**config.mk**
```make
export PLATFORM = asap7
export DESIGN_NAME = cmplx_mult_host
export DESIGN_NICKNAME = d
export VERILOG_FILES = /design/src/rtl/cmplx_mult_host.sv
export SDC_FILE = /design/constraint.sdc
export NUM_CORES = 1
export LEC_CHECK = 0
export BUFFER_PORTS_ARGS = -buffer_cell BUFx2_ASAP7_75t_R
export CORE_MARGIN = 1.5
export CORE_UTILIZATION = 25
export CORNER = TC
export DETAILED_ROUTE_END_ITERATION = 12
export PLACE_DENSITY = 0.48
export SKIP_CTS_REPAIR_TIMING = 1
export SYNTH_ARGS = -nofsm -noshare
export SYNTH_HDL_FRONTEND = slang
export SYNTH_SLANG_ARGS = --single-unit
export TNS_END_PERCENT = 20
```
**constraint.sdc**
```tcl
# times in ps, capacitances in fF
create_clock -name clk -period 355 [get_ports clk]
set_input_delay 106.5 -clock clk [delete_from_list [all_inputs] [get_ports clk]]
set_output_delay 106.5 -clock clk [all_outputs]
set_load 0.5 [all_outputs]
```
**src/rtl/cmplx_mult_host.sv**
```systemverilog
// Hardware initiator for the cmplx_mult switch-style protocol: replays an operand
// pair as four timed handshake/data words, then samples the two result words.
module cmplx_mult_host #(
    parameter int WORD_W      = 8,
    parameter int HOLD_CYCLES = 4
) (
    input  logic              clk,
    input  logic              reset_n,
    input  logic              in_valid,
    output logic              in_ready,
    input  logic [WORD_W-1:0] re_a,
    input  logic [WORD_W-1:0] im_a,
    input  logic [WORD_W-1:0] re_q,
    input  logic [WORD_W-1:0] im_q,
    output logic              hs_out,
    output logic [WORD_W-1:0] data_out,
    input  logic [WORD_W-1:0] led_in,
    output logic              res_valid,
    input  logic              res_ready,
    output logic [WORD_W-1:0] re_res,
    output logic [WORD_W-1:0] im_res
);

    localparam int CNT_W = $clog2(HOLD_CYCLES) + 1;
    localparam logic [CNT_W-1:0] CNT_LAST = CNT_W'(HOLD_CYCLES - 1);

    typedef enum logic [2:0] {
        S_IDLE,
        S_GAP,
        S_HIGH,
        S_RES_WAIT,
        S_IM_HIGH,
        S_TAIL,
        S_DONE
    } state_t;

    state_t            state_reg, state_next;
    logic [CNT_W-1:0]  cnt_reg, cnt_next;
    logic [1:0]        idx_reg, idx_next;
    logic              hs_reg, hs_next;
    logic [WORD_W-1:0] data_reg, data_next;
    logic [WORD_W-1:0] re_reg, re_next;
    logic [WORD_W-1:0] im_reg, im_next;
    logic [WORD_W-1:0] op_reg [4];
    logic [WORD_W-1:0] op_in  [4];
    logic              accept;
    logic              phase_last;
    logic              timed;

    assign op_in[0] = re_a;
    assign op_in[1] = im_a;
    assign op_in[2] = re_q;
    assign op_in[3] = im_q;

    assign accept     = in_valid && (state_reg == S_IDLE);
    assign phase_last = (cnt_reg == CNT_LAST);
    assign timed      = (state_reg != S_IDLE) && (state_reg != S_DONE);

    // Operands are captured once at acceptance and never re-sampled mid-transaction.
    generate
        for (genvar gi = 0; gi < 4; gi++) begin : g_op
            always_ff @(posedge clk) begin
                if (!reset_n) begin
                    op_reg[gi] <= '0;
                end else if (accept) begin
                    op_reg[gi] <= op_in[gi];
                end
            end
        end
    endgenerate

    always_comb begin
        state_next = state_reg;
        idx_next   = idx_reg;
        re_next    = re_reg;
        im_next    = im_reg;
        case (state_reg)
            S_IDLE: begin
                if (in_valid) begin
                    state_next = S_GAP;
                    idx_next   = 2'd0;
                end
            end
            S_GAP: begin
                if (phase_last) state_next = S_HIGH;
            end
            S_HIGH: begin
                if (phase_last) begin
                    if (idx_reg == 2'd3) begin
                        state_next = S_RES_WAIT;
                    end else begin
                        state_next = S_GAP;
                        idx_next   = idx_reg + 2'd1;
                    end
                end
            end
            S_RES_WAIT: begin
                if (phase_last) begin
                    state_next = S_IM_HIGH;
                    re_next    = led_in;
                end
            end
            S_IM_HIGH: begin
                if (phase_last) begin
                    state_next = S_TAIL;
                    im_next    = led_in;
                end
            end
            S_TAIL: begin
                if (phase_last) state_next = S_DONE;
            end
            S_DONE: begin
                if (res_ready) state_next = S_IDLE;
            end
            default: state_next = S_IDLE;
        endcase

        cnt_next = (timed && !phase_last) ? cnt_reg + CNT_W'(1) : '0;
        // Outputs are decoded from the next state so the registered lines line up with the state.
        hs_next   = (state_next == S_HIGH) || (state_next == S_IM_HIGH);
        data_next = (state_next == S_HIGH) ? op_reg[idx_next] : data_reg;
    end

    always_ff @(posedge clk) begin
        if (!reset_n) begin
            state_reg <= S_IDLE;
            cnt_reg   <= '0;
            idx_reg   <= '0;
            hs_reg    <= 1'b0;
            data_reg  <= '0;
            re_reg    <= '0;
            im_reg    <= '0;
        end else begin
            state_reg <= state_next;
            cnt_reg   <= cnt_next;
            idx_reg   <= idx_next;
            hs_reg    <= hs_next;
            data_reg  <= data_next;
            re_reg    <= re_next;
            im_reg    <= im_next;
        end
    end

    assign in_ready  = (state_reg == S_IDLE);
    assign res_valid = (state_reg == S_DONE);
    assign hs_out    = hs_reg;
    assign data_out  = data_reg;
    assign re_res    = re_reg;
    assign im_res    = im_reg;

endmodule

```
==> summary.txt, run 1 <==
Outcome
  • Outcome: finished, final reports clean

GRT
  • Vias in the first global route: 3248
  • Total gr overflow: 0
  • GRT Util Overall: 4.98%
  • Largest net degree at the start of global routing: 23
  • First-pass GRT wire length: 1740 um

Logic synthesis
  • Simple-gate portion of the synthesized area: 19.9%
  • Synth top area cells: DFFHQNx1 41%, OA211x2 15%, OR2x2 6.2%
  • Xor/xnor share of the synthesized area: 0.346%
  • Adder-cell area share of the yosys netlist: 0%
  • Synth Flop Type: DFFHQNx1
  • Syn nets: 410
  • Synth top area share: 40.9%
  • Synthesized area per cell: 0.127 um^2
  • Cell type with the largest total area after synthesis: DFFHQNx1
  • Most instantiated cells after synthesis: 65 x DFFHQNx1, 65 x INVx1, 58 x OA211x2
  • Sequential fraction of the synthesis area: 40.9%
  • Complex-gate fraction of the synthesized area: 28.0%
  • Largest family of logic cells by synthesized area: compound AO/OA/AOI/OAI gates
  • Post-Synthesis Cells: 366
  • Synth cell types: 26
  • Synth Warn #: 1
  • Ys async rst share: 0%
  • Mapped cell area: 46.3 um^2
  • Register bit count reported by yosys: 65

Pwr
  • LEAKAGE: 0.0503 uW
  • PwrDens: 8270 nW/um^2
  • VDD IR max: 1.85 mV

Min path
  • Hold/Removal Path Class: flop to flop
  • WHS Path Cells: 2
  • Worst hold start: data_out[3]
  • Worst-case hold path end point: data_out[3]

Routing
  • M2 WL: 492 um
  • Final antenna-violating net count: 0
  • DR vias: 3488
  • M4 WL: 132 um
  • Wire length on M3: 472 um
  • Drt wl/cell: 2.11 um
  • Residual DRC count: 0
  • Pre-Repair DR Iteration Count: 4
  • DR vias/cell: 6.48
  • Routed wire length: 1140 um
  • Initial DRC count: 104

Cells and area
  • Antenna Diode Count: 0
  • Area Overhead vs Synth: 19.2%
  • Max reg flops: 32
  • Share of layout cells above drive strength 1: 47.3%
  • Nets@finish: 479
  • Post-route cell area: 55.2 um^2

Critical path
  • Reg2reg setup slack: 53 ps
  • R2r endpoint: data_out[1]
  • CP Class: flop to output pin
  • Critical path launch point type: flop
  • Crit end category: output pin
  • R2R Path Start: cnt_reg[2]
  • Critical path arrival: 235 ps
  • R2R depth: 6
  • CP Max Fanout: 10
  • Crit path required time: 249 ps

STA
  • RSZ-0062 raised after global routing: no
  • Max-slew violation count: 0
  • FMAX: 2930 MHz
  • Min setup slack post-route: 13.9 ps
  • Setup Skew: 3.82 ps
  • Slew headroom: 54.8%
  • Final setup fails: 0
  • Worst Tran Pin Value: 145 ps
  • Fin crit period: 341 ps
  • Fin. Hold Viols: 0
  • Post-route clock period utilization: 96.1%
  • Final TNS setup: 0 ps

Place
  • HPWL Detailed: 852 um
  • Dpl ws: 30.2 ps
  • Port buffer count: 70
  • Area of placed instances: 53.5 um^2
  • GP Congestion: 0.546

Clock network
  • Max clock buf depth: 2
  • Num CTS Buffers: 9
  • CTS tree: done
  • CTS Sinks: 65
  • Root Buffer: BUFx4
  • CTS H-tree depth: 3
  • Clk Latency, worst-skew pair: 63 ps
  • Clk slew on worst S/H paths: 22 ps

Floorplanning
  • Die Span X: 16.6 um
  • Die area: 276 um^2
  • Core area: 179 um^2
  • Die Height: 16.6 um
  • Initial core utilization: 25.8%
  • IO Count: 71
  • # rows: 49

Run
  • Max-cap check violation count: 0
==> per-stage QoR <==
step | hold slack, ps | util [%] | instances | total power (uW)
after CTS | 63.9 | 30.8 | 538 | 459
after detailed placement | 63.9 | 29.8 | 522 | 308
after global routing | 65.7 | 30.8 | 538 | 470
final | 63.6 | 30.8 | 538 | 457
after floorplan | 62.9 | - | 366 | 291
after global placement | 63.7 | 29.8 | 522 | 308
==> cells in the final DEF, fill, tap and decap left out, types with 2 or more instances in the layout <==
cell type,n
AO221x1,8
BUFx4,9
AND2x2,4
AOI21x1,3
NAND2x1,24
NOR2x1,4
AO32x1,16
OR2x2,33
AND3x1,9
OA211x2,58
OA21x2,5
AO21x1,5
INVx1,64
BUFx3,14
OAI21x1,2
BUFx2,72
AND4x1,4
AO211x2,3
AOI22x1,5
DFFHQNx1,65
BUFx4f,3
OR3x1,21
==> how the worst max path moves through the flow <==
stage,slack [ps],depth (start not counted),end,start
2_1_floorplan,73,5,data_out[0],in_valid
3_3_place_gp,34,7,data_out[7],in_valid
3_5_place_dp,30,7,data_out[7],in_valid
4_1_cts,2,4,res_valid,state_reg[0]
5_1_grt,2,2,in_ready,state_reg[0]
6_report,14,2,in_ready,state_reg[0]
==> cells by family (layout without fill, tap and decap cells) <==
kind of cell / Yosys count / count (layout)
AO/OA/AOI/OAI: 106 / 106
XOR/XNOR: 1 / 1
buffers and inverters: 92 / 166
flip-flops: 65 / 65
AND/OR/NAND/NOR: 102 / 102
==> critical path, cell delays in order (launching register included) <==
cell and delay, ps:
DFFHQNx1 75, AND3x1 62, BUFx2 32
==> metal layers <==
metal	vias up	global-route usage, %	part of all wire [%]
M1	1414	-	-
M7	-	0	0
M4	38	3.63	12
M2	1849	11.1	43
M5	0	1.61	3.3
M3	187	8.25	42
M6	0	0	0
==> power breakdown <==
group          switching [uW]  internal (uW)
Sequential               5.05            229
Clock                    78.8           79.1
Combinational            27.6           37.0
==> layout make-up <==
| type | instances | area (um^2) |
|---|---|---|
| sequential | 65 | 19.0 |
| clock buffer | 15 | 1.62 |
| multi-input combinational | 209 | 22.4 |
| inverter | 65 | 2.86 |
| tap | 98 | 2.86 |
| clock inverter | 1 | 0.0729 |
| timing repair buffer | 85 | 6.47 |
| fill | 818 | 124 |
Power figures use the tool's default switching activity.
==> run 2: changes to the inputs <==
- CORE_ASPECT_RATIO: not set -> 0.75
==> summary.txt, run 2 (synthesized netlist as in run 1, its figures left out) <==
Outcome
  • Outcome: finished, final reports clean

Min path
  • Worst hold start: data_out[6]
  • Hold/Removal Path Class: flop to flop

Critical path
  • R2R Path Start: cnt_reg[2]
  • Critical path arrival: 245 ps (+10 ps)
  • Worst setup path start: state_reg[0]
  • Critical path launch point type: flop
  • Delay-heaviest family, CP: flip-flops
  • Critical path buffer and inverter count: 4 (+3)
  • Crit path required time: 249 ps (about the same)
  • Slowest cell delay on critical path: 75 ps (about the same)
  • Critical Path Most Common Cell: INVx1
  • CP Class: flop to output pin
  • CP Max Fanout: 7 (-3)
  • Crit end category: output pin
  • Critical path, cell by cell: INVx1 > BUFx3 > OR3x1 > INVx1 > BUFx2
  • Slowest stage cell, crit path: DFFHQNx1

Place
  • HPWL Detailed: 839 um (-1.6%)
  • Port buffer count: 70 (unchanged)
  • Placed cells: 509 (-2.5%)
  • GP Congestion: 0.536 (-1.8%)

Routing
  • Wire length on M3: 489 um (+3.6%)
  • DR vias/cell: 6.62 (+2.2%)
  • Initial DRC count: 77 (-26%)
  • Pre-Repair DR Iteration Count: 5 (+1)
  • M4 WL: 106 um (-20%)
  • DR vias: 3478 (-0.29%)
  • Final antenna-violating net count: 0 (unchanged)
  • Residual DRC count: 0 (unchanged)
  • M2 WL: 475 um (-3.5%)
  • Drt wl/cell: 2.12 um (+0.22%)
  • Routed wire length: 1110 um (-2.2%)

Clock network
  • Root Buffer: BUFx4
  • Num CTS Buffers: 9 (unchanged)
  • CTS H-tree depth: 3 (unchanged)
  • CTS tree: done
  • Max clock buf depth: 2 (unchanged)
  • Clk Latency, worst-skew pair: 63 ps (about the same)
  • CTS Sinks: 65 (unchanged)
  • Clk slew on worst S/H paths: 23 ps (about the same)

Pwr
  • Gate power share: 14.3% (about the same)
  • PwrDens: 8180 nW/um^2 (-1.1%)
  • Sequential share of power: 52.3% (+1.0 points)
  • Switching pwr: 114 uW (+2.4%)
  • VDD IR max: 2.58 mV (+40%)
  • Clock Power Share: 33.4% (-1.2 points)
  • Final Total Pwr: 447 uW (-2.0%)
  • Sw Ratio: 25.5% (+1.1 points)
  • Cell Int Power: 333 uW (-3.5%)
  • LEAKAGE: 0.0501 uW (-0.26%)

STA
  • Post-route clock period utilization: 98.9% (+2.8 points)
  • FMAX: 2850 MHz (-2.9%)
  • Max-slew violation count: 0 (unchanged)
  • Slew headroom: 55.5% (+0.65 points)
  • RSZ-0062 raised after global routing: yes
  • Hold slack final: 65.4 ps (+1.75 ps)
  • Fin crit period: 351 ps (+10.0 ps)
  • Fin. Hold Viols: 0 (unchanged)
  • Worst Tran Pin Value: 143 ps (-2.07 ps)
  • Final setup fails: 0 (unchanged)
  • Setup Skew: 3.64 ps (-0.187 ps)

Floorplanning
  • Initial core utilization: 25.5% (-0.35 points)
  • Core area: 182 um^2 (+1.4%)
  • Die Height: 14.8 um (-11%)
  • Die Span X: 18.7 um (+13%)
  • IO Count: 71 (unchanged)
  • Die area: 277 um^2 (+0.32%)
  • # rows: 43 (-12%)

GRT
  • Largest net degree at the start of global routing: 27 (+17%)
  • GRT Util Overall: 4.98% (about the same)
  • Total gr overflow: 0 (unchanged)
  • First-pass GRT wire length: 1710 um (-1.6%)
  • Vias in the first global route: 3331 (+2.6%)

Cells and area
  • Area Overhead vs Synth: 18.0%
  • Final core occ: 30.1% (-0.72 points)
  • Nets@finish: 478 (-0.21%)
  • Antenna Diode Count: 0 (unchanged)
  • Non-Filler Instances: 525 (-2.4%)
  • Most common cell after layout, fill and taps aside: BUFx2
  • Max reg flops: 32 (unchanged)
  • Most frequent cells in the layout: 72 x BUFx2, 65 x INVx1, 65 x DFFHQNx1, 58 x OA211x2, 33 x OR2x2
  • Share of layout cells above drive strength 1: 47.2% (-0.12 points)

Run
  • Max-cap check violation count: 0 (unchanged)
## run 2: cell types whose count changed in the layout (fill, tap and decap cells not counted), sizes merged
cell | previous run | this run
INV | 66 | 69
BUF | 100 | 96
## run 2: path summary, 6_finish.rpt
check,to,slack [ps],cells past startpoint
setup reg to reg,data_out[5],46,6
hold reg to reg,data_out[6],65,2
hold / removal,data_out[6],65,2
setup / recovery,res_valid,4,5
## run 2: cell type report
class / count / area (um^2)
Multi-Input combinational cell: 209 / 22.4
Clock buffer: 12 / 1.27
Sequential cell: 65 / 19.0
Tap cell: 86 / 2.51
Timing Repair Buffer: 84 / 6.39
Inverter: 65 / 2.84
Clock inverter: 4 / 0.321
Fill cell: 895 / 127
## run 2: power groups by stage
| stage | Clock, uW | Combinational (uW) | Sequential [uW] |
|---|---|---|---|
| 3_5_place_dp | 0 | 64.1 | 243 |
| 2_1_floorplan | 0 | 49.2 | 242 |
| 5_1_grt | 160 | 67.6 | 234 |
| 3_3_place_gp | 0 | 63.7 | 243 |
| 4_1_cts | 153 | 64.4 | 234 |
| 6_report | 150 | 63.9 | 234 |
## run 2: through the flow
step / setup TNS [ps] / instance area (um^2) / worst slack, ps
final: 0 / 54.7 / 3.82
after global routing: -7.87 / 54.7 / -7.87
after CTS: 0 / 54.7 / 0.845
after detailed placement: 0 / 53.1 / 28.7
after global placement: 0 / 53.1 / 31.8
after floorplan: 0 / 46.3 / 73.3
## run 2: routing by layer
layer,track usage (%),vias to the layer above,share of wire (%)
M7,0,-,0
M6,0,0,0
M5,1.69,0,3.6
M4,2.54,40,9.5
M3,8.66,187,44
M2,11.6,1839,43
M1,-,1412,-
## run 2: worst register-to-register path, delay by kind of cell (launching register included)
family	cells	stage delay, ps
AOI/OAI and AO/OA	3	110
and+or+nand+nor	1	50
buffers and inverters	2	65
DFF	1	73
